This run uses the IHP SG13G2 PDK with a modified .lib file. The gates' delay, capacitance and power values were changed, so the results differ from those of the original IHP SG13G2. The other PDK files (.lef, .gds, wire RC) are unchanged.

--- src/rtl/aclk_time_counter.sv ---
// Time-of-day counter for the alarm clock: four BCD digits (hh:mm) that
// advance once per one_minute strobe, accept a validated load from the
// keypad path, and pulse rollover when the day wraps.
module aclk_time_counter #(
    parameter int         H24      = 1,     // 1: 00:00..23:59, 0: 01:00..12:59
    parameter logic [3:0] RST_MSHR = 4'd0,  // reset tens-of-hours digit
    parameter logic [3:0] RST_LSHR = 4'd0   // reset units-of-hours digit
) (
    input  logic       clock,
    input  logic       reset,
    input  logic       one_minute,
    input  logic       load_new_c,
    input  logic [3:0] new_current_time_ms_hr,
    input  logic [3:0] new_current_time_ls_hr,
    input  logic [3:0] new_current_time_ms_min,
    input  logic [3:0] new_current_time_ls_min,
    output logic [3:0] current_time_ms_hr,
    output logic [3:0] current_time_ls_hr,
    output logic [3:0] current_time_ms_min,
    output logic [3:0] current_time_ls_min,
    output logic       load_err,
    output logic       rollover
);

    // Registered state
    logic [3:0] ms_hr_q,  ms_hr_d;
    logic [3:0] ls_hr_q,  ls_hr_d;
    logic [3:0] ms_min_q, ms_min_d;
    logic [3:0] ls_min_q, ls_min_d;
    logic       load_err_q, load_err_d;
    logic       rollover_q, rollover_d;

    // Result of advancing the held time by one minute
    logic [3:0] tick_ms_hr;
    logic [3:0] tick_ls_hr;
    logic [3:0] tick_ms_min;
    logic [3:0] tick_ls_min;
    logic       tick_rollover;

    logic       cur_ok;
    logic       new_ok;

    // Hour digits form a legal hour for the configured range.
    function automatic logic hour_ok(input logic [3:0] ms, input logic [3:0] ls);
        logic ok;
        if (H24 != 0) begin
            ok = ((ms < 4'd2) && (ls <= 4'd9)) ||
                 ((ms == 4'd2) && (ls <= 4'd3));
        end else begin
            ok = ((ms == 4'd0) && (ls >= 4'd1) && (ls <= 4'd9)) ||
                 ((ms == 4'd1) && (ls <= 4'd2));
        end
        return ok;
    endfunction

    // All four digits together form a legal time of day.
    function automatic logic time_ok(input logic [3:0] ms_hr,
                                     input logic [3:0] ls_hr,
                                     input logic [3:0] ms_min,
                                     input logic [3:0] ls_min);
        return hour_ok(ms_hr, ls_hr) && (ms_min <= 4'd5) && (ls_min <= 4'd9);
    endfunction

    assign cur_ok = time_ok(ms_hr_q, ls_hr_q, ms_min_q, ls_min_q);
    assign new_ok = time_ok(new_current_time_ms_hr, new_current_time_ls_hr,
                            new_current_time_ms_min, new_current_time_ls_min);

    // One-minute advance with BCD carry chain and day wrap; illegal held time recovers to reset value.
    always_comb begin
        tick_ms_hr    = ms_hr_q;
        tick_ls_hr    = ls_hr_q;
        tick_ms_min   = ms_min_q;
        tick_ls_min   = ls_min_q;
        tick_rollover = 1'b0;

        if (!cur_ok) begin
            tick_ms_hr  = RST_MSHR;
            tick_ls_hr  = RST_LSHR;
            tick_ms_min = 4'd0;
            tick_ls_min = 4'd0;
        end else if (ls_min_q != 4'd9) begin
            tick_ls_min = ls_min_q + 4'd1;
        end else begin
            tick_ls_min = 4'd0;
            if (ms_min_q != 4'd5) begin
                tick_ms_min = ms_min_q + 4'd1;
            end else begin
                // Minutes wrap: carry into the hour
                tick_ms_min = 4'd0;
                if ((H24 != 0) && (ms_hr_q == 4'd2) && (ls_hr_q == 4'd3)) begin
                    tick_ms_hr    = 4'd0;
                    tick_ls_hr    = 4'd0;
                    tick_rollover = 1'b1;
                end else if ((H24 == 0) && (ms_hr_q == 4'd1) && (ls_hr_q == 4'd2)) begin
                    // 12:59 -> 01:00 is not the day wrap in 12-hour mode
                    tick_ms_hr = 4'd0;
                    tick_ls_hr = 4'd1;
                end else if ((H24 == 0) && (ms_hr_q == 4'd1) && (ls_hr_q == 4'd1)) begin
                    tick_ms_hr    = 4'd1;
                    tick_ls_hr    = 4'd2;
                    tick_rollover = 1'b1;
                end else if (ls_hr_q == 4'd9) begin
                    tick_ls_hr = 4'd0;
                    tick_ms_hr = ms_hr_q + 4'd1;
                end else begin
                    tick_ls_hr = ls_hr_q + 4'd1;
                end
            end
        end
    end

    // Next-state select: load beats tick beats hold; pulses default low.
    always_comb begin
        ms_hr_d    = ms_hr_q;
        ls_hr_d    = ls_hr_q;
        ms_min_d   = ms_min_q;
        ls_min_d   = ls_min_q;
        load_err_d = 1'b0;
        rollover_d = 1'b0;

        if (load_new_c) begin
            // A coincident tick is deliberately dropped
            if (new_ok) begin
                ms_hr_d  = new_current_time_ms_hr;
                ls_hr_d  = new_current_time_ls_hr;
                ms_min_d = new_current_time_ms_min;
                ls_min_d = new_current_time_ls_min;
            end else begin
                load_err_d = 1'b1;
            end
        end else if (one_minute) begin
            ms_hr_d    = tick_ms_hr;
            ls_hr_d    = tick_ls_hr;
            ms_min_d   = tick_ms_min;
            ls_min_d   = tick_ls_min;
            rollover_d = tick_rollover;
        end
    end

    // State register with asynchronous return to the reset time.
    always_ff @(posedge clock or posedge reset) begin
        if (reset) begin
            ms_hr_q    <= RST_MSHR;
            ls_hr_q    <= RST_LSHR;
            ms_min_q   <= 4'd0;
            ls_min_q   <= 4'd0;
            load_err_q <= 1'b0;
            rollover_q <= 1'b0;
        end else begin
            ms_hr_q    <= ms_hr_d;
            ls_hr_q    <= ls_hr_d;
            ms_min_q   <= ms_min_d;
            ls_min_q   <= ls_min_d;
            load_err_q <= load_err_d;
            rollover_q <= rollover_d;
        end
    end

    assign current_time_ms_hr  = ms_hr_q;
    assign current_time_ls_hr  = ls_hr_q;
    assign current_time_ms_min = ms_min_q;
    assign current_time_ls_min = ls_min_q;
    assign load_err            = load_err_q;
    assign rollover            = rollover_q;

endmodule

--- config.mk ---
export PLATFORM = ihp-sg13g2
export DESIGN_NAME = aclk_time_counter
export DESIGN_NICKNAME = d
export VERILOG_FILES = /design/src/rtl/aclk_time_counter.sv
export SDC_FILE = /design/constraint.sdc
export NUM_CORES = 1
export LEC_CHECK = 0
export BUFFER_PORTS_ARGS = -buffer_cell sg13g2_buf_2
export CAP_MARGIN = 5
export CORE_MARGIN = 25
export CORE_UTILIZATION = 47
export DETAILED_ROUTE_END_ITERATION = 8
export LIB_FILES = /design/modified/sg13g2_stdcell_typ_1p20V_25C.lib
export PLACE_DENSITY_LB_ADDON = 0.08
export SYNTH_ARGS = -nofsm -noshare
export SYNTH_HDL_FRONTEND = slang
export SYNTH_SLANG_ARGS = --single-unit
export TNS_END_PERCENT = 50
--- constraint.sdc ---
create_clock -name clock -period 0.8 [get_ports clock]
set_input_delay 0.16 -clock clock [delete_from_list [all_inputs] [get_ports clock]]
set_output_delay 0.16 -clock clock [all_outputs]
set_load 0.1 [all_outputs]
--- ihp-sg13g2_excerpts/config.mk ---
# Some lines of ihp-sg13g2/config.mk
# The design's config.mk overrides what is set with ?=.
export DONT_USE_CELLS += \
sg13g2_lgcp_1 \
sg13g2_sighold \
sg13g2_slgcp_1 \
sg13g2_dfrbp_2
export CORE_MARGIN ?= 17.5
export PLACE_DENSITY ?= 0.65
export MIN_ROUTING_LAYER    ?= Metal2
export MAX_ROUTING_LAYER    ?= Metal5
--- ihp-sg13g2_excerpts/tech.lef ---
# Some lines of ihp-sg13g2/lef/sg13g2_tech.lef
LAYER Metal2
  TYPE ROUTING ;
  DIRECTION VERTICAL ;
  PITCH 0.48 ;
  WIDTH 0.20 ;
END Metal2
LAYER Metal3
  TYPE ROUTING ;
  DIRECTION HORIZONTAL ;
  PITCH 0.42 ;
  WIDTH 0.20 ;
END Metal3
LAYER Metal4
  TYPE ROUTING ;
  DIRECTION VERTICAL ;
  PITCH 0.48 ;
  WIDTH 0.20 ;
END Metal4
LAYER Metal5
  TYPE ROUTING ;
  DIRECTION HORIZONTAL ;
  PITCH 0.42 ;
  WIDTH 0.20 ;
END Metal5
# Some lines of ihp-sg13g2/lef/sg13g2_stdcell.lef
SITE CoreSite
  CLASS CORE ;
  SIZE 0.48 BY 3.78 ;
END CoreSite
--- ihp-sg13g2_excerpts/setRC.tcl ---
# Some lines of ihp-sg13g2/setRC.tcl
# Resistance in kohm and capacitance in pF, per um of wire. Final timing uses extracted values instead.
set_layer_rc -layer Metal2 -resistance 2.53519E-03 -capacitance 1.69121E-04
set_layer_rc -layer Metal3 -resistance 1.54329E-03 -capacitance 1.82832E-04
set_layer_rc -layer Metal4 -resistance 6.31424E-04 -capacitance 1.66454E-04
set_layer_rc -layer Metal5 -resistance 6.84051E-04 -capacitance 8.57431E-05
set_wire_rc -signal -resistance 2.07259E-03 -capacitance 1.73072E-04
set_wire_rc -clock -resistance 2.48603E-03 -capacitance 1.44812E-04
--- ihp-sg13g2_excerpts/modified/cells.lib ---
/* modified .lib: these are not the original PDK's values */
/* Excerpt of the modified library that the flow read. Cells: for some kinds of gate, the type with
   the most total area after synthesis of the first run. Some cells of the worst setup path after
   synthesis of the first run are included. Delay tables are given for some arcs of that path, cut
   to the rows and columns near its slews and loads. Where several tables fit an arc's edges, the
   slowest sets its delay; tables that set no delay on this path are left out. The other tables are
   samples, cut to their first index points. Everything else is left out. */
/* /design/modified/sg13g2_stdcell_typ_1p20V_25C.lib (modified) */
library (sg13g2_stdcell_typ_1p20V_25C) {
  delay_model : table_lookup;
  capacitive_load_unit (1,pf);
  leakage_power_unit : "1pW";
  time_unit : "1ns";
  voltage_unit : "1V";
  nom_voltage : 1.2;
  power_lut_template (POWER_7x7ds1) {
    variable_1 : input_transition_time;
    variable_2 : total_output_net_capacitance;
  }
  lu_table_template (TIMING_DELAY_7x7ds1) {
    variable_1 : input_net_transition;
    variable_2 : total_output_net_capacitance;
  }
  power_lut_template (passive_POWER_7x1ds1) {
    variable_1 : input_transition_time;
  }
  cell (sg13g2_a22oi_1) {
    area : 10.8486;
    cell_leakage_power : 177.747;
    pin (Y) {
      direction : "output";
      function : "!((A1*A2)+(B1*B2))";
      timing () {
        related_pin : "A1";
        timing_sense : negative_unate;
        timing_type : combinational;
        cell_rise (TIMING_DELAY_7x7ds1) {
          index_1 ("0.0186, 0.0966, 0.174");
          index_2 ("0.001, 0.0234, 0.039");
          values ( \
            "0.0275784, 0.0946305, 0.140628", \
            "0.0418343, 0.111617, 0.157804", \
            "0.0503118, 0.125755, 0.172356" \
          );
        }
      }
      internal_power () {
        related_pin : "B2";
        rise_power (POWER_7x7ds1) {
          index_1 ("0.0186, 0.0966, 0.174");
          index_2 ("0.001, 0.0234");
          values ( \
            "0.00394376, 0.00431616", \
            "0.00354018, 0.00397155", \
            "0.00362005, 0.00394197" \
          );
        }
      }
    }
    pin (A1) {
      direction : "input";
      capacitance : 0.00332086;
      rise_capacitance : 0.00329621;
      fall_capacitance : 0.00334552;
    }
    pin (A2) {
      direction : "input";
      capacitance : 0.00331239;
      rise_capacitance : 0.00336735;
      fall_capacitance : 0.00325743;
    }
    pin (B1) {
      direction : "input";
      capacitance : 0.00325052;
      rise_capacitance : 0.0033973;
      fall_capacitance : 0.00310375;
    }
    pin (B2) {
      direction : "input";
      capacitance : 0.00322647;
      rise_capacitance : 0.00329431;
      fall_capacitance : 0.00315864;
    }
  }
  cell (sg13g2_and2_1) {
    area : 9.072;
    cell_leakage_power : 202.287;
    pin (X) {
      direction : "output";
      function : "(A*B)";
      timing () {
        related_pin : "A";
        timing_sense : positive_unate;
        timing_type : combinational;
        cell_rise (TIMING_DELAY_7x7ds1) {
          index_1 ("0.0186, 0.0966");
          index_2 ("0.001, 0.0234, 0.039");
          values ( \
            "0.0371266, 0.0756459, 0.10012", \
            "0.0551528, 0.0942172, 0.118648" \
          );
        }
      }
    }
    pin (A) {
      direction : "input";
      capacitance : 0.00241543;
      rise_capacitance : 0.00241715;
      fall_capacitance : 0.0024137;
    }
    pin (B) {
      direction : "input";
      capacitance : 0.00240931;
      rise_capacitance : 0.00246002;
      fall_capacitance : 0.0023586;
    }
  }
  cell (sg13g2_buf_4) {
    area : 14.5152;
    cell_leakage_power : 344.101;
    pin (X) {
      direction : "output";
      function : "A";
      timing () {
        related_pin : "A";
        timing_sense : positive_unate;
        timing_type : combinational;
        cell_rise (TIMING_DELAY_7x7ds1) {
          index_1 ("0.0186, 0.0966");
          index_2 ("0.001, 0.0936");
          values ( \
            "0.0510211, 0.10546", \
            "0.0810446, 0.136335" \
          );
        }
      }
    }
    pin (A) {
      direction : "input";
      capacitance : 0.00422045;
      rise_capacitance : 0.00439949;
      fall_capacitance : 0.00404143;
    }
  }
  cell (sg13g2_dfrbpq_1) {
    area : 48.9888;
    cell_leakage_power : 908.718;
    pin (Q) {
      direction : "output";
      function : "IQ";
      timing () {
        related_pin : "CLK";
        timing_sense : non_unate;
        timing_type : rising_edge;
        cell_rise (TIMING_DELAY_7x7ds1) {
          index_1 ("0.0186, 0.0966");
          index_2 ("0.108, 0.18, 0.3");
          values ( \
            "0.415218, 0.59647, 0.898416", \
            "0.449783, 0.63115, 0.933687" \
          );
        }
      }
    }
    pin (CLK) {
      direction : "input";
      capacitance : 0.00368367;
      rise_capacitance : 0.00394924;
      fall_capacitance : 0.00337385;
      internal_power () {
        rise_power (passive_POWER_7x1ds1) {
          index_1 ("0.0186, 0.0966");
          values ( \
            "0.010384, 0.0100209" \
          );
        }
      }
    }
    pin (D) {
      direction : "input";
      capacitance : 0.00188809;
      rise_capacitance : 0.00187467;
      fall_capacitance : 0.00190153;
    }
    pin (RESET_B) {
      direction : "input";
      capacitance : 0.00676526;
      rise_capacitance : 0.00677846;
      fall_capacitance : 0.00675425;
    }
    ff (IQ,IQN) {
      clear : "RESET_B'";
      clocked_on : "CLK";
      next_state : "D";
    }
  }
  cell (sg13g2_inv_1) {
    area : 5.4432;
    cell_leakage_power : 107.105;
    pin (Y) {
      direction : "output";
      function : "!(A)";
      timing () {
        related_pin : "A";
        timing_sense : negative_unate;
        timing_type : combinational;
        cell_rise (TIMING_DELAY_7x7ds1) {
          index_1 ("0.0186, 0.0966, 0.174");
          index_2 ("0.001, 0.0234");
          values ( \
            "0.01748, 0.0721624", \
            "0.0338584, 0.108272", \
            "0.0420404, 0.136876" \
          );
        }
      }
    }
    pin (A) {
      direction : "input";
      capacitance : 0.0025807;
      rise_capacitance : 0.00262728;
      fall_capacitance : 0.00253414;
    }
  }
  cell (sg13g2_mux2_1) {
    area : 18.144;
    cell_leakage_power : 226.632;
    pin (X) {
      direction : "output";
      function : "(!S*A0)+(S*A1)";
      timing () {
        related_pin : "S";
        timing_sense : negative_unate;
        timing_type : combinational;
        when : "(A0 * !A1)";
        cell_rise (TIMING_DELAY_7x7ds1) {
          index_1 ("0.0186, 0.0966");
          index_2 ("0.001, 0.0234");
          values ( \
            "0.0716484, 0.114578", \
            "0.0922951, 0.13529" \
          );
        }
      }
    }
    pin (A0) {
      direction : "input";
      capacitance : 0.00283616;
      rise_capacitance : 0.00287947;
      fall_capacitance : 0.00279284;
    }
    pin (A1) {
      direction : "input";
      capacitance : 0.0029423;
      rise_capacitance : 0.00298544;
      fall_capacitance : 0.00289917;
    }
    pin (S) {
      direction : "input";
      capacitance : 0.00515132;
      rise_capacitance : 0.00519852;
      fall_capacitance : 0.00510411;
    }
  }
  cell (sg13g2_nand2_1) {
    area : 7.2576;
    cell_leakage_power : 151.117;
    pin (Y) {
      direction : "output";
      function : "!(A*B)";
    }
    pin (A) {
      direction : "input";
      capacitance : 0.0026262;
      rise_capacitance : 0.00266415;
      fall_capacitance : 0.00258824;
    }
    pin (B) {
      direction : "input";
      capacitance : 0.00271009;
      rise_capacitance : 0.00281739;
      fall_capacitance : 0.00260278;
    }
  }
  cell (sg13g2_nand4_1) {
    area : 10.8864;
    pin (Y) {
      direction : "output";
      function : "!(A*B*C*D)";
      timing () {
        related_pin : "B";
        timing_sense : negative_unate;
        timing_type : combinational;
        cell_fall (TIMING_DELAY_7x7ds1) {
          index_1 ("0.0186, 0.0966, 0.174");
          index_2 ("0.001, 0.0234, 0.039");
          values ( \
            "0.0405972, 0.142043, 0.211773", \
            "0.0553496, 0.160298, 0.230371", \
            "0.0658555, 0.177609, 0.248197" \
          );
        }
      }
    }
    pin (A) {
      direction : "input";
      capacitance : 0.00261264;
      rise_capacitance : 0.00264125;
      fall_capacitance : 0.00258402;
    }
    pin (B) {
      direction : "input";
      capacitance : 0.00273941;
      rise_capacitance : 0.00282735;
      fall_capacitance : 0.00265146;
    }
    pin (C) {
      direction : "input";
      capacitance : 0.00275645;
      rise_capacitance : 0.00285596;
      fall_capacitance : 0.00265695;
    }
    pin (D) {
      direction : "input";
      capacitance : 0.0027294;
      rise_capacitance : 0.00284036;
      fall_capacitance : 0.00261845;
    }
  }
  cell (sg13g2_nor2_1) {
    area : 7.2576;
    cell_leakage_power : 70.485;
    pin (Y) {
      direction : "output";
      function : "!(A+B)";
    }
    pin (A) {
      direction : "input";
      capacitance : 0.00340556;
      rise_capacitance : 0.00337364;
      fall_capacitance : 0.00343748;
    }
    pin (B) {
      direction : "input";
      capacitance : 0.00326935;
      rise_capacitance : 0.0033519;
      fall_capacitance : 0.00318678;
    }
  }
  cell (sg13g2_nor2b_2) {
    area : 12.7008;
    pin (Y) {
      direction : "output";
      function : "!(A+!B_N)";
      timing () {
        related_pin : "B_N";
        timing_sense : positive_unate;
        timing_type : combinational;
        cell_rise (TIMING_DELAY_7x7ds1) {
          index_1 ("0.3294, 0.6408, 1.263");
          index_2 ("0.001, 0.0468");
          values ( \
            "0.116282, 0.20594", \
            "0.149619, 0.242202", \
            "0.194576, 0.293651" \
          );
        }
      }
    }
    pin (A) {
      direction : "input";
      capacitance : 0.00635225;
      rise_capacitance : 0.00652734;
      fall_capacitance : 0.00617717;
    }
    pin (B_N) {
      direction : "input";
      capacitance : 0.00300213;
      rise_capacitance : 0.00305202;
      fall_capacitance : 0.00295223;
    }
  }
  cell (sg13g2_o21ai_1) {
    area : 9.072;
    cell_leakage_power : 227.952;
    pin (Y) {
      direction : "output";
      function : "!((A1+A2)*B1)";
      timing () {
        related_pin : "A1";
        timing_sense : negative_unate;
        timing_type : combinational;
        cell_rise (TIMING_DELAY_7x7ds1) {
          index_1 ("0.0186, 0.0966, 0.174");
          index_2 ("0.001, 0.0234");
          values ( \
            "0.0414417, 0.138649", \
            "0.0591159, 0.15874", \
            "0.0706081, 0.175934" \
          );
        }
      }
      internal_power () {
        related_pin : "B1";
        rise_power (POWER_7x7ds1) {
          index_1 ("0.0186, 0.0966");
          index_2 ("0.001, 0.0234, 0.039");
          values ( \
            "0.001519, 0.00197964, 0.0019728", \
            "0.00138144, 0.00176794, 0.00180289" \
          );
        }
      }
    }
    pin (A1) {
      direction : "input";
      capacitance : 0.00343898;
      rise_capacitance : 0.00353346;
      fall_capacitance : 0.0033445;
    }
    pin (A2) {
      direction : "input";
      capacitance : 0.00340741;
      rise_capacitance : 0.00359809;
      fall_capacitance : 0.00321673;
    }
    pin (B1) {
      direction : "input";
      capacitance : 0.00327382;
      rise_capacitance : 0.00336561;
      fall_capacitance : 0.00318203;
    }
  }
  cell (sg13g2_or2_1) {
    area : 9.072;
    cell_leakage_power : 205.662;
    pin (X) {
      direction : "output";
      function : "(A+B)";
      timing () {
        related_pin : "B";
        timing_sense : positive_unate;
        timing_type : combinational;
        cell_fall (TIMING_DELAY_7x7ds1) {
          index_1 ("0.0966, 0.174, 0.3294");
          index_2 ("0.001, 0.0234");
          values ( \
            "0.0637076, 0.0991553", \
            "0.0759483, 0.112214", \
            "0.0938045, 0.131701" \
          );
        }
      }
    }
    pin (A) {
      direction : "input";
      capacitance : 0.00301187;
      rise_capacitance : 0.00300035;
      fall_capacitance : 0.00302339;
    }
    pin (B) {
      direction : "input";
      capacitance : 0.00280249;
      rise_capacitance : 0.00286573;
      fall_capacitance : 0.00273923;
    }
  }
  cell (sg13g2_xnor2_1) {
    area : 14.5152;
    cell_leakage_power : 290.203;
    pin (Y) {
      direction : "output";
      function : "!(A^B)";
      timing () {
        related_pin : "A";
        timing_sense : non_unate;
        timing_type : combinational;
        cell_rise (TIMING_DELAY_7x7ds1) {
          index_1 ("0.0186, 0.0966, 0.174");
          index_2 ("0.001, 0.0234, 0.039");
          values ( \
            "0.0478686, 0.164045, 0.243185", \
            "0.0721053, 0.192353, 0.271814", \
            "0.0871615, 0.216803, 0.29695" \
          );
        }
      }
    }
    pin (A) {
      direction : "input";
      capacitance : 0.00764563;
      rise_capacitance : 0.00769077;
      fall_capacitance : 0.0076005;
    }
    pin (B) {
      direction : "input";
      capacitance : 0.0069201;
      rise_capacitance : 0.00694907;
      fall_capacitance : 0.00689113;
    }
  }
}
Results with the modified .lib:
; Cells and area after synthesis of the first run, for the excerpt's cell types
[synth_cells_by_type]
columns = cell_type, n, total_area_um2
row1 = dfrbpq_1, 18, 881.8
row2 = a22oi_1, 11, 119.3
row3 = o21ai_1, 13, 117.9
row4 = nor2_1, 12, 87.1
row5 = nand2_1, 9, 65.3
row6 = and2_1, 7, 63.5
row7 = nor2b_2, 5, 63.5
row8 = inv_1, 8, 43.5
row9 = or2_1, 4, 36.3
row10 = buf_4, 2, 29.0
row11 = mux2_1, 1, 18.1
row12 = xnor2_1, 1, 14.5
row13 = nand4_1, 1, 10.9
row14 = other types (14), 41, 439.1
row15 = all cells, 133, 1990.0

; Cell delays on the worst setup path before layout of the first run
; Ideal clock, no wire load.
[synth_path_start]
kind = register -> register
launch_clk_at_ns = 0.0000
[synth_arcs]
columns = cell_type, pins, edge_in_out, in_slew_ns, load_cap_pF, cell_delay_ns, t_out_ns
row1 = dfrbpq_1, CLK->Q, rise->rise, 0.0000, 0.1154, 0.4257, 0.4257
row2 = nor2b_2, B_N->Y, rise->rise, 0.4297, 0.0053, 0.1355, 0.5612
row3 = nand4_1, B->Y, rise->fall, 0.0552, 0.0177, 0.1245, 0.6857
row4 = or2_1, B->X, fall->fall, 0.1293, 0.0065, 0.0777, 0.7634
row5 = o21ai_1, A1->Y, fall->rise, 0.0219, 0.0052, 0.0604, 0.8238
row6 = nand2b_2, B->Y, rise->fall, 0.0546, 0.0131, 0.0379, 0.8617
row7 = mux2_1, S->X, fall->rise, 0.0324, 0.0019, 0.0770, 0.9386
[synth_path_end]
t_arrival_ns = 0.9386
required_time_ns = 0.6922
path_slack_ns = -0.2465

Results with the modified .lib:
==> qor.yml, run 1 <==
timing:
  timing.fmax_mhz: 1300
  pins_over_their_fanout_limit: 0
  rsz0062_at_grt: "true"
  finalHoldViolations: 0
  tightest_slew_ns: 0.159
  timing.final.crit_period_ns: 0.767
  final-max-slew-violation-count: 0
  layout_worst_path_cycle_share: 0.959
  worst_slew_margin_rel: 0.937
  fin_skew_ns: 0.00527
  setup_viol: 0
critical_path:
  worst-endpoint-required_ns: 0.84
  critical_path_fanouts_max: 4
  setup.worst_path.class: "flop to flop"
  cp-start-kind: "flop"
  critical_path.endpoint_type: "flop"
  crit_arrival_ns: 0.81
  worstReg2RegStart: "current_time_ls_min[2]"
  crit_start: "current_time_ls_min[2]"
global_route:
  grt_pass1_vias: 1222
  grt_antenna_before_repair: 0
  globalRoute.totalOverflow: 0
  wire_length_of_the_first_global_routing_pass_um: 7760
  grt_usage: 0.0560
  grt_start_max_net_pins: 9
layout:
  final_nets: 216
  fraction_of_final_layout_cells_sized_beyond_drive_strength_1: 0.383
  layout_common_cells: "sg13g2_buf_2, sg13g2_buf_1, sg13g2_dfrbpq_2, sg13g2_o21ai_1"
  antennaDiodeCount: 0
  mostFrequentLayoutCell: "sg13g2_buf_2"
  nFillCells: 212
  stdcell_count: 196
  postLayoutCoreUtil: 0.667
  area_delta_synth_final_pct: 30.3
synthesis:
  post-synth-top-area-fraction: 0.443
  postSynthNetCount: 153
  yosys_warnings: 1
  postSynthAreaPerCell_um2: 15.0
  post_synth_instance_area_um2: 1990
  synth.largest_area_cell: "sg13g2_dfrbpq_1"
  ys_seq_elements: 18
  yosysUniqueCellTypes: 27
  yosysSeqAreaShare: 0.443
  ys_dominant_reg_cell: "sg13g2_dfrbpq_1"
  netlist_top_cells_area: "sg13g2_dfrbpq_1, sg13g2_a22oi_1, sg13g2_o21ai_1, sg13g2_a221oi_1, sg13g2_nor2_1"
  gate_count_post_synth: 133
drt:
  detailed_router_iteration_count_before_antenna_repair: 4
  metal4_wirelength_um: 187
  drt_wl_total_um: 5120
  route.detailed.drc: 0
  metal2_length_um: 2630
  routed-via-count: 1174
  number_of_drc_markers_in_iteration_0: 116
  metal3WireLength_um: 2300
  ant_nets: 0
  post_drt_via_cell_ratio: 5.99
  dr_wl_cell_um: 26.1
clock_tree:
  clock_tree_from_tritoncts: "done"
  clock_latency_ns: 0.14
  tritoncts.num_buffers: 5
  cts_num_sinks: 18
  clk_root_buffer_cell: "sg13g2_buf_2"
  cts_max_level: 2
  clk_path_buf_depth: 2
  clk_pin_slew_worst_paths_ns: 0.05
floorplan:
  chipWidth_um: 115
  tapCellCount: 0
  pin_count: 38
  core_area_um2: 3890
  initial_utilization: 0.512
  floorplan.die.height_um: 115
  die_area_um2: 13200
  number_of_core_rows: 16
pwr:
  power.leakage_nw: 124
  pwr_density_cell_nw_per_um2: 1760
  ir_worst_vdd_uv: 17500
min_path:
  min-delay-path-class: "primary input to flop"
  hp-start: "new_current_time_ms_min[0]"
placement:
  dpl.cell_count: 181
  detailedPlacementHpwl_um: 3980
  port_buffers: 37
  gpl.final_weighted_congestion: 0.501
job:
  max_cap_violations: 0
outcome:
  outcome: "complete, no violations"
[through the flow]
stage | hold slack, ns | cell area, um2 | worst slack, ns | TNS [ns] | total power [W]
finish | 0.134 | 2590 | 0.0329 | 0 | 0.00456
global route | 0.117 | 2590 | -0.00893 | -0.0256 | 0.00482
CTS | 0.122 | 2520 | 0.0160 | 0 | 0.00447
detailed placement | 0.234 | 2430 | 0.00251 | 0 | 0.00393
global placement | 0.233 | 2430 | 0.0353 | 0 | 0.00390
floorplan | 0.229 | 2030 | -0.0860 | -0.275 | 0.00344
[per-layer routing]
layer | share of wire | GRT usage
Metal4 | 0.037 | 0.000735
Metal3 | 0.45 | 0.0897
Metal5 | 0 | 0
Metal2 | 0.51 | 0.139
[worst max-delay path, cell delays in order, from the launching register on]
cell             delay [ns]
sg13g2_dfrbpq_2        0.18
sg13g2_or2_1           0.06
sg13g2_a221oi_1        0.09
sg13g2_buf_1           0.07
sg13g2_nand2b_1        0.08
sg13g2_nor2_2          0.06
sg13g2_or2_1           0.07
sg13g2_and2_1          0.05
[cell usage after synthesis (4+ instances only)]
library cell	number
sg13g2_nand2_1	9
sg13g2_nor2b_2	5
sg13g2_o21ai_1	13
sg13g2_inv_1	8
sg13g2_nor3_1	4
sg13g2_nor2_1	12
sg13g2_a22oi_1	11
sg13g2_and2_1	7
sg13g2_dfrbpq_1	18
sg13g2_nand2b_1	4
sg13g2_a221oi_1	6
sg13g2_a21oi_1	9
sg13g2_or2_1	4
sg13g2_nand3_1	4
[logic make-up (layout without fill, tap and decap cells)]
family,Yosys count,after routing,share of synthesized area
AND/OR/NAND/NOR,59,59,0.273
AO/OA/AOI/OAI,42,42,0.224
flip-flops,18,18,0.443
buffers and inverters,12,75,0.0438
XOR/XNOR,1,1,0.00729
multiplexers,1,1,0.00912
[area by class of cell]
cell class | count | area [um2] | area share
clock buffers | 7 | 74.4 | 0.0287
inverters | 8 | 43.5 | 0.0168
multi-input cells | 103 | 1040 | 0.400
flip-flops and latches | 18 | 911 | 0.351
repair buffers | 60 | 528 | 0.204
[path summary, 6_finish.rpt]
path | to | slack, ns | cells after the start
worst max-delay path | current_time_ms_min[3] | 0.03 | 7
worst min-delay path | current_time_ms_min[0] | 0.13 | 3
worst max register to register | current_time_ms_min[3] | 0.03 | 7
worst min register to register | current_time_ms_hr[3] | 0.25 | 1
max in group asynchronous | load_err | 0.39 | 3
min in group asynchronous | current_time_ls_hr[0] | 0.24 | 2
[sequential cells by signal (all words and copies together) (netlist names)]
signal and count:
rollover 1, current_time_ms_hr 4, load_err 1, current_time_ls_min 4, current_time_ms_min 4, current_time_ls_hr 4
[power by group]
group	total, W	switching, W	internal [W]
clock	0.000493	0.000249	0.000243
sequential	0.00173	0.000202	0.00152
combinational	0.00234	0.00157	0.000777
total	0.00456	0.00202	0.00254
[repair_timing]
action / 4_1_cts / 5_1_grt
hold buffers: 0 / 0
pin swaps: 0 / 2
endpoints found under the setup margin: 1 / 13
resized for setup: 2 / 4
setup buffers: 0 / 8
(Power assumes the default switching activity.)
==> inputs of run 2 (changes only) <==
--- a/config.mk
+++ b/config.mk
@@ -7,9 +7,9 @@
 export LEC_CHECK = 0
 export BUFFER_PORTS_ARGS = -buffer_cell sg13g2_buf_2
 export CAP_MARGIN = 5
-export CORE_MARGIN = 25
-export CORE_UTILIZATION = 47
+export CORE_AREA = 25 25 88 91
 export DETAILED_ROUTE_END_ITERATION = 8
+export DIE_AREA = 0 0 113 116
 export LIB_FILES = /design/modified/sg13g2_stdcell_typ_1p20V_25C.lib
 export PLACE_DENSITY_LB_ADDON = 0.08
 export SYNTH_ARGS = -nofsm -noshare
==> constraint.sdc (replaced) <==
create_clock -name clock -period 0.9 [get_ports clock]
set_input_delay 0.18 -clock clock [delete_from_list [all_inputs] [get_ports clock]]
set_output_delay 0.18 -clock clock [all_outputs]
set_load 0.1 [all_outputs]
Results with the modified .lib:
==> run 2 against run 1 <==
Fmax shrank 8.1%. Setup slack gained 0.032 ns. Sequential share of layout area grew 1.5 points. Core utilization shrank 4.8 points. Hold slack gained 0.014 ns. Highest routed layer unchanged. Critical endpoint is now current_time_ms_hr[1].
==> qor.yml, run 2 (synthesized netlist as in run 1, its figures left out) <==
drt:
  ant_nets: 0  # unchanged
  dr_wl_cell_um: 25.4  # -2.9%
  metal4_wirelength_um: 103  # -45%
  routed-via-count: 1106  # -5.8%
  drt_wl_total_um: 4720  # -7.8%
  detailed_router_iteration_count_before_antenna_repair: 4  # unchanged
  route.detailed.drc: 0  # unchanged
  post_drt_via_cell_ratio: 5.95  # -0.73%
  number_of_drc_markers_in_iteration_0: 83  # -28%
  metal2_length_um: 2410  # -8.2%
  metal3WireLength_um: 2200  # -4.3%
clock_tree:
  clk_pin_slew_worst_paths_ns: 0.06  # about the same
  ctsResizeCount: 0  # -2
  cts_post_setup_buffers_inserted: 0  # unchanged
  cts_max_level: 2  # unchanged
  clock_latency_ns: 0.15  # about the same
  clk_path_buf_depth: 2  # unchanged
  cts_num_sinks: 18  # unchanged
  clk_root_buffer_cell: "sg13g2_buf_2"
  clock_tree_from_tritoncts: "done"
  cts_hold_buf: 0  # unchanged
  tritoncts.num_buffers: 5  # unchanged
pwr:
  pwr_density_cell_nw_per_um2: 1570  # -11%
  power.leakage_nw: 138  # +12%
  power.total_w: 0.00389  # -15%
  ir_worst_vdd_uv: 10900  # -38%
layout:
  final_nets: 205  # -5.1%
  fraction_of_final_layout_cells_sized_beyond_drive_strength_1: 0.366  # -0.0171
  antennaDiodeCount: 0  # unchanged
  area_delta_synth_final_pct: 24.7
  postLayoutCoreUtil: 0.619  # -0.0475
  layout_common_cells: "sg13g2_buf_2, sg13g2_dfrbpq_2, sg13g2_o21ai_1, sg13g2_nor2_1"
  mostFrequentLayoutCell: "sg13g2_buf_2"
  nFillCells: 229  # +8.0%
critical_path:
  crit_arrival_ns: 0.87  # +0.06 ns
  setup.worst_path.class: "flop to flop"
  worst-endpoint-required_ns: 0.93  # +0.09 ns
  critical_path.endpoint_type: "flop"
  cp-start-kind: "flop"
  critical_path_fanouts_max: 8  # +4
floorplan:
  floorplan.die.height_um: 116  # +0.80%
  initial_utilization: 0.496  # -0.0153
  tapCellCount: 0  # unchanged
  die_area_um2: 13100  # -1.0%
  core_area_um2: 4010  # +3.1%
  chipWidth_um: 113  # -1.8%
  pin_count: 38  # unchanged
  number_of_core_rows: 17  # +1
timing:
  finalHoldViolations: 0  # unchanged
  pins_over_their_fanout_limit: 0  # unchanged
  setup_viol: 0  # unchanged
  final-max-slew-violation-count: 0  # unchanged
  worst_slew_margin_rel: 0.925  # -0.0119
  fin_skew_ns: 0.0139  # +0.00865 ns
  tightest_slew_ns: 0.189  # +0.0299 ns
  rsz0062_at_grt: "false"
  tns_ns: 0  # unchanged
  timing.fmax_mhz: 1200  # -8.1%
  layout_worst_path_cycle_share: 0.927  # -0.0313
  timing.final.crit_period_ns: 0.835  # +0.0677 ns
global_route:
  grt_pass1_vias: 1137  # -7.0%
  wire_length_of_the_first_global_routing_pass_um: 7340  # -5.5%
  globalRoute.totalOverflow: 0  # unchanged
  grt_antenna_before_repair: 0  # unchanged
  grt_start_max_net_pins: 9  # unchanged
  grt_usage: 0.0508  # -0.00516
job:
  max_cap_violations: 0  # unchanged
placement:
  gpl.final_weighted_congestion: 0.528  # +5.3%
  detailedPlacementHpwl_um: 3860  # -3.1%
  port_buffers: 37  # unchanged
min_path:
  min-delay-path-class: "primary input to flop"
outcome:
  outcome: "complete, no violations"
run 2: through the flow:
stage / worst slack (ns) / instances / cell area (um2) / hold slack, ns
after global placement: 0.0623 / 178 / 2400 / 0.231
after global routing: 0.0226 / 186 / 2480 / 0.132
final: 0.0653 / 186 / 2480 / 0.148
after detailed placement: 0.0643 / 178 / 2400 / 0.231
after CTS: 0.0692 / 186 / 2480 / 0.141
after floorplan: 0.00778 / 133 / 2020 / 0.249
run 2: cell type report:
cell class                 instances  area, um2  share of cell area
multi-input combinational        103       1020               0.412
sequential                        18        909               0.366
timing repair buffer              49        426               0.172
clock buffer                       8       81.6              0.0329
inverter                           8       43.5              0.0175
run 2: worst max-delay path: stages, from the launching register on:
cell,delay [ns]
sg13g2_dfrbpq_2,0.20
sg13g2_or2_1,0.06
sg13g2_a221oi_1,0.11
sg13g2_nor2b_2,0.17
sg13g2_buf_1,0.09
sg13g2_a22oi_1,0.03
sg13g2_inv_1,0.03
sg13g2_mux2_1,0.05
run 2: final timing paths:
path	start	endpoint	slack, ns	cells after the start
max	current_time_ls_min[1]	current_time_ms_hr[1]	0.07	7
min	new_current_time_ms_hr[0]	current_time_ms_hr[0]	0.15	3
max reg2reg	current_time_ls_min[1]	current_time_ms_hr[1]	0.07	7
min reg2reg	current_time_ms_hr[3]	current_time_ms_hr[3]	0.24	1
max in group asynchronous	reset	current_time_ms_min[1]	0.44	3
min in group asynchronous	reset	current_time_ls_hr[3]	0.29	2
run 2: report_power, final:
part	switching, W	internal [W]
registers	0.000201	0.00135
clock network	0.000221	0.000230
logic	0.00131	0.000583
run 2: per-layer routing:
| layer | vias to the layer above | part of all wire | GRT usage |
|---|---|---|---|
| Metal5 | - | 0 | 0 |
| Metal1 | 594 | - | - |
| Metal2 | 485 | 0.51 | 0.117 |
| Metal3 | 27 | 0.47 | 0.0887 |
| Metal4 | 0 | 0.022 | 0 |
==> inputs of run 3 (changes only) <==
--- a/config.mk
+++ b/config.mk
@@ -7,9 +7,9 @@
 export LEC_CHECK = 0
 export BUFFER_PORTS_ARGS = -buffer_cell sg13g2_buf_2
 export CAP_MARGIN = 5
-export CORE_AREA = 25 25 88 91
+export CORE_MARGIN = 24
+export CORE_UTILIZATION = 45
 export DETAILED_ROUTE_END_ITERATION = 8
-export DIE_AREA = 0 0 113 116
 export LIB_FILES = /design/modified/sg13g2_stdcell_typ_1p20V_25C.lib
 export PLACE_DENSITY_LB_ADDON = 0.08
 export SYNTH_ARGS = -nofsm -noshare
Results with the modified .lib:
==> run 3 against run 2 <==
Core utilization shrank 0.35 points. Highest routed layer unchanged. Non-clock buffer count shrank 2. Critical path type is now flop to output port. Largest power group unchanged. Critical path depth decreased by 5. Combinational power about the same. Clock power is 1% higher.
==> qor.yml, run 3 (synthesized netlist as in run 1, its figures left out) <==
outcome:
  outcome: "complete, no violations"
clock_tree:
  clk_root_buffer_cell: "sg13g2_buf_2"
  clk_path_buf_depth: 2  # unchanged
  clock_tree_from_tritoncts: "done"
  cts_num_sinks: 18  # unchanged
  tritoncts.num_buffers: 5  # unchanged
  clock_latency_ns: 0.15  # about the same
  clk_pin_slew_worst_paths_ns: 0.06  # about the same
  cts_post_setup_buffers_inserted: 0  # unchanged
  cts_max_level: 2  # unchanged
  cts_hold_buf: 0  # unchanged
  ctsResizeCount: 0  # unchanged
global_route:
  grt_pass1_vias: 1137  # unchanged
  grt_usage: 0.0536  # +0.00284
  grt_start_max_net_pins: 9  # unchanged
  grt.metal2_usage: 0.127  # +0.0103
  globalRoute.totalOverflow: 0  # unchanged
  grt_util_metal4: 0.00111  # +0.00111
  wire_length_of_the_first_global_routing_pass_um: 7510  # +2.4%
  global_route.peak_usage_layer: "Metal2"
  metal3_demand_to_capacity_share_in_global_routing: 0.0907  # +0.00191
  grt_antenna_before_repair: 0  # unchanged
layout:
  layout_common_cells: "sg13g2_buf_2, sg13g2_dfrbpq_2, sg13g2_o21ai_1, sg13g2_nor2_1, sg13g2_a22oi_1"
  antennaDiodeCount: 0  # unchanged
  multi_input_area_um2: 1020  # unchanged
  nFillCells: 226  # -1.3%
  final_nets: 203  # -0.98%
  area_delta_synth_final_pct: 23.9
  layout.area.seq_um2: 909  # unchanged
  stdcell_count: 184  # -1.1%
  postLayoutCoreUtil: 0.615  # -0.00352
  fraction_of_final_layout_cells_sized_beyond_drive_strength_1: 0.364  # -0.00146
  mostFrequentLayoutCell: "sg13g2_buf_2"
pwr:
  p_sw_w: 0.00175  # +1.1%
  portion_of_total_power_attributed_to_the_clock_network: 0.117  # about the same
  cell_internal_pwr_w: 0.00215  # -0.52%
  pwr_density_cell_nw_per_um2: 1580  # +0.87%
  combinationalPowerShare: 0.482  # -0.003
  sw_frac_of_total: 0.448  # +0.00404
  ir_worst_vdd_uv: 11400  # +4.8%
  power.leakage_nw: 139  # +0.85%
  power_frac_seq: 0.401  # +0.002
drt:
  post_drt_via_cell_ratio: 6.09  # +2.5%
  routed-via-count: 1121  # +1.4%
  drt_wl_total_um: 4900  # +3.9%
  detailed_router_iteration_count_before_antenna_repair: 4  # unchanged
  dr_wl_cell_um: 26.6  # +5.0%
  ant_nets: 0  # unchanged
  route.detailed.drc: 0  # unchanged
  number_of_drc_markers_in_iteration_0: 71  # -14%
floorplan:
  tapCellCount: 0  # unchanged
  number_of_core_rows: 16  # -1
  core_area_um2: 4010  # about the same
  initial_utilization: 0.497  # about the same
  die_area_um2: 13100  # about the same
  pin_count: 38  # unchanged
  floorplan.die.height_um: 115  # -1.3%
  chipWidth_um: 115  # +1.3%
timing:
  tns_ns: 0  # unchanged
  finalHoldViolations: 0  # unchanged
  pins_over_their_fanout_limit: 0  # unchanged
  setup_viol: 0  # unchanged
  final-max-slew-violation-count: 0  # unchanged
  fin_skew_ns: 0.0125  # -0.00144 ns
  worst_slew_margin_rel: 0.914  # -0.0110
  rsz0062_at_grt: "false"
  timing.fmax_mhz: 1220  # +1.7%
  timing.final.crit_period_ns: 0.821  # -0.0137 ns
  tightest_slew_ns: 0.216  # +0.0275 ns
  layout_worst_path_cycle_share: 0.912  # -0.0152
critical_path:
  worst-endpoint-required_ns: 0.72  # -0.21 ns
  ff2ff_path_depth: 7  # unchanged
  timing.critical_path.buf_inv: 2  # unchanged
  critical_path_fanouts_max: 8  # unchanged
  crit_slowest_cell: "sg13g2_dfrbpq_2"
  cp_cell_sequence: "buf_1, buf_2"
  crit_arrival_ns: 0.64  # -0.23 ns
  worstReg2RegStart: "current_time_ls_min[2]"
  critical_path.max_stage_delay_ns: 0.20  # about the same
  critical_path.endpoint_type: "output port"
  crit-reg2reg-capture: "current_time_ls_min[2]"
  critical-path-top-delay-family: "buffers and inverters"
  cp-start-kind: "flop"
  worst_reg_to_reg_setup_slack_ns: 0.09  # +0.02 ns
  setup.worst_path.class: "flop to output port"
placement:
  port_buffers: 37  # unchanged
  detailedPlacementHpwl_um: 3960  # +2.6%
  gpl.final_weighted_congestion: 0.495  # -6.2%
  dpl.cell_count: 176  # -1.1%
min_path:
  hp-start: "new_current_time_ms_hr[0]"
  min-delay-path-class: "primary input to flop"
  min_path_cells: 3  # unchanged
  hold_end: "current_time_ms_hr[0]"
job:
  max_cap_violations: 0  # unchanged
[run 3: final cells by class]
cell class,instances,area share
multi-input cells,103,0.414
flip-flops and latches,18,0.369
repair buffers,47,0.166
clock buffers,8,0.0331
inverters,8,0.0177
[run 3: tightest hold or removal path, cell delays in order]
cell,delay [ns]
sg13g2_buf_2,0.04
sg13g2_nand2_1,0.02
sg13g2_a22oi_1,0.03
[run 3: through the flow]
step / hold WS (ns) / total power (W) / setup WS (ns) / cell area [um2]
finish: 0.147 / 0.00390 / 0.0790 / 2470
global route: 0.121 / 0.00409 / 0.00417 / 2470
CTS: 0.137 / 0.00392 / 0.0639 / 2470
detailed placement: 0.233 / 0.00346 / 0.0592 / 2380
global placement: 0.232 / 0.00343 / 0.0924 / 2380
floorplan: 0.249 / 0.00303 / 0.00778 / 2020
[run 3: routing by layer]
layer   up-vias  wire (um)
Metal4        0        199
Metal2      502       2380
Metal5        -          0
Metal1      587          -
Metal3       32       2320
[run 3: power groups by stage]
stage | Clock [W] | Combinational, W | Sequential (W)
4_1_cts | 0.000470 | 0.00189 | 0.00156
6_report | 0.000457 | 0.00188 | 0.00156
3_5_place_dp | 0 | 0.00188 | 0.00158
2_1_floorplan | 0 | 0.000705 | 0.00232
5_1_grt | 0.000505 | 0.00199 | 0.00160
3_3_place_gp | 0 | 0.00186 | 0.00157
[run 3: worst max path at each step]
stage,startpoint,endpoint,slack [ns],cells past startpoint
2_1_floorplan,current_time_ls_hr[0],current_time_ms_hr[1],0.008,5
3_3_place_gp,load_new_c,current_time_ls_min[2],0.09,8
3_5_place_dp,new_current_time_ls_hr[2],current_time_ls_min[2],0.06,8
4_1_cts,current_time_ls_hr[1],current_time_ls_hr[1],0.06,2
5_1_grt,current_time_ls_hr[2],current_time_ls_min[1],0.004,6
6_report,current_time_ls_hr[1],current_time_ls_hr[1],0.08,2
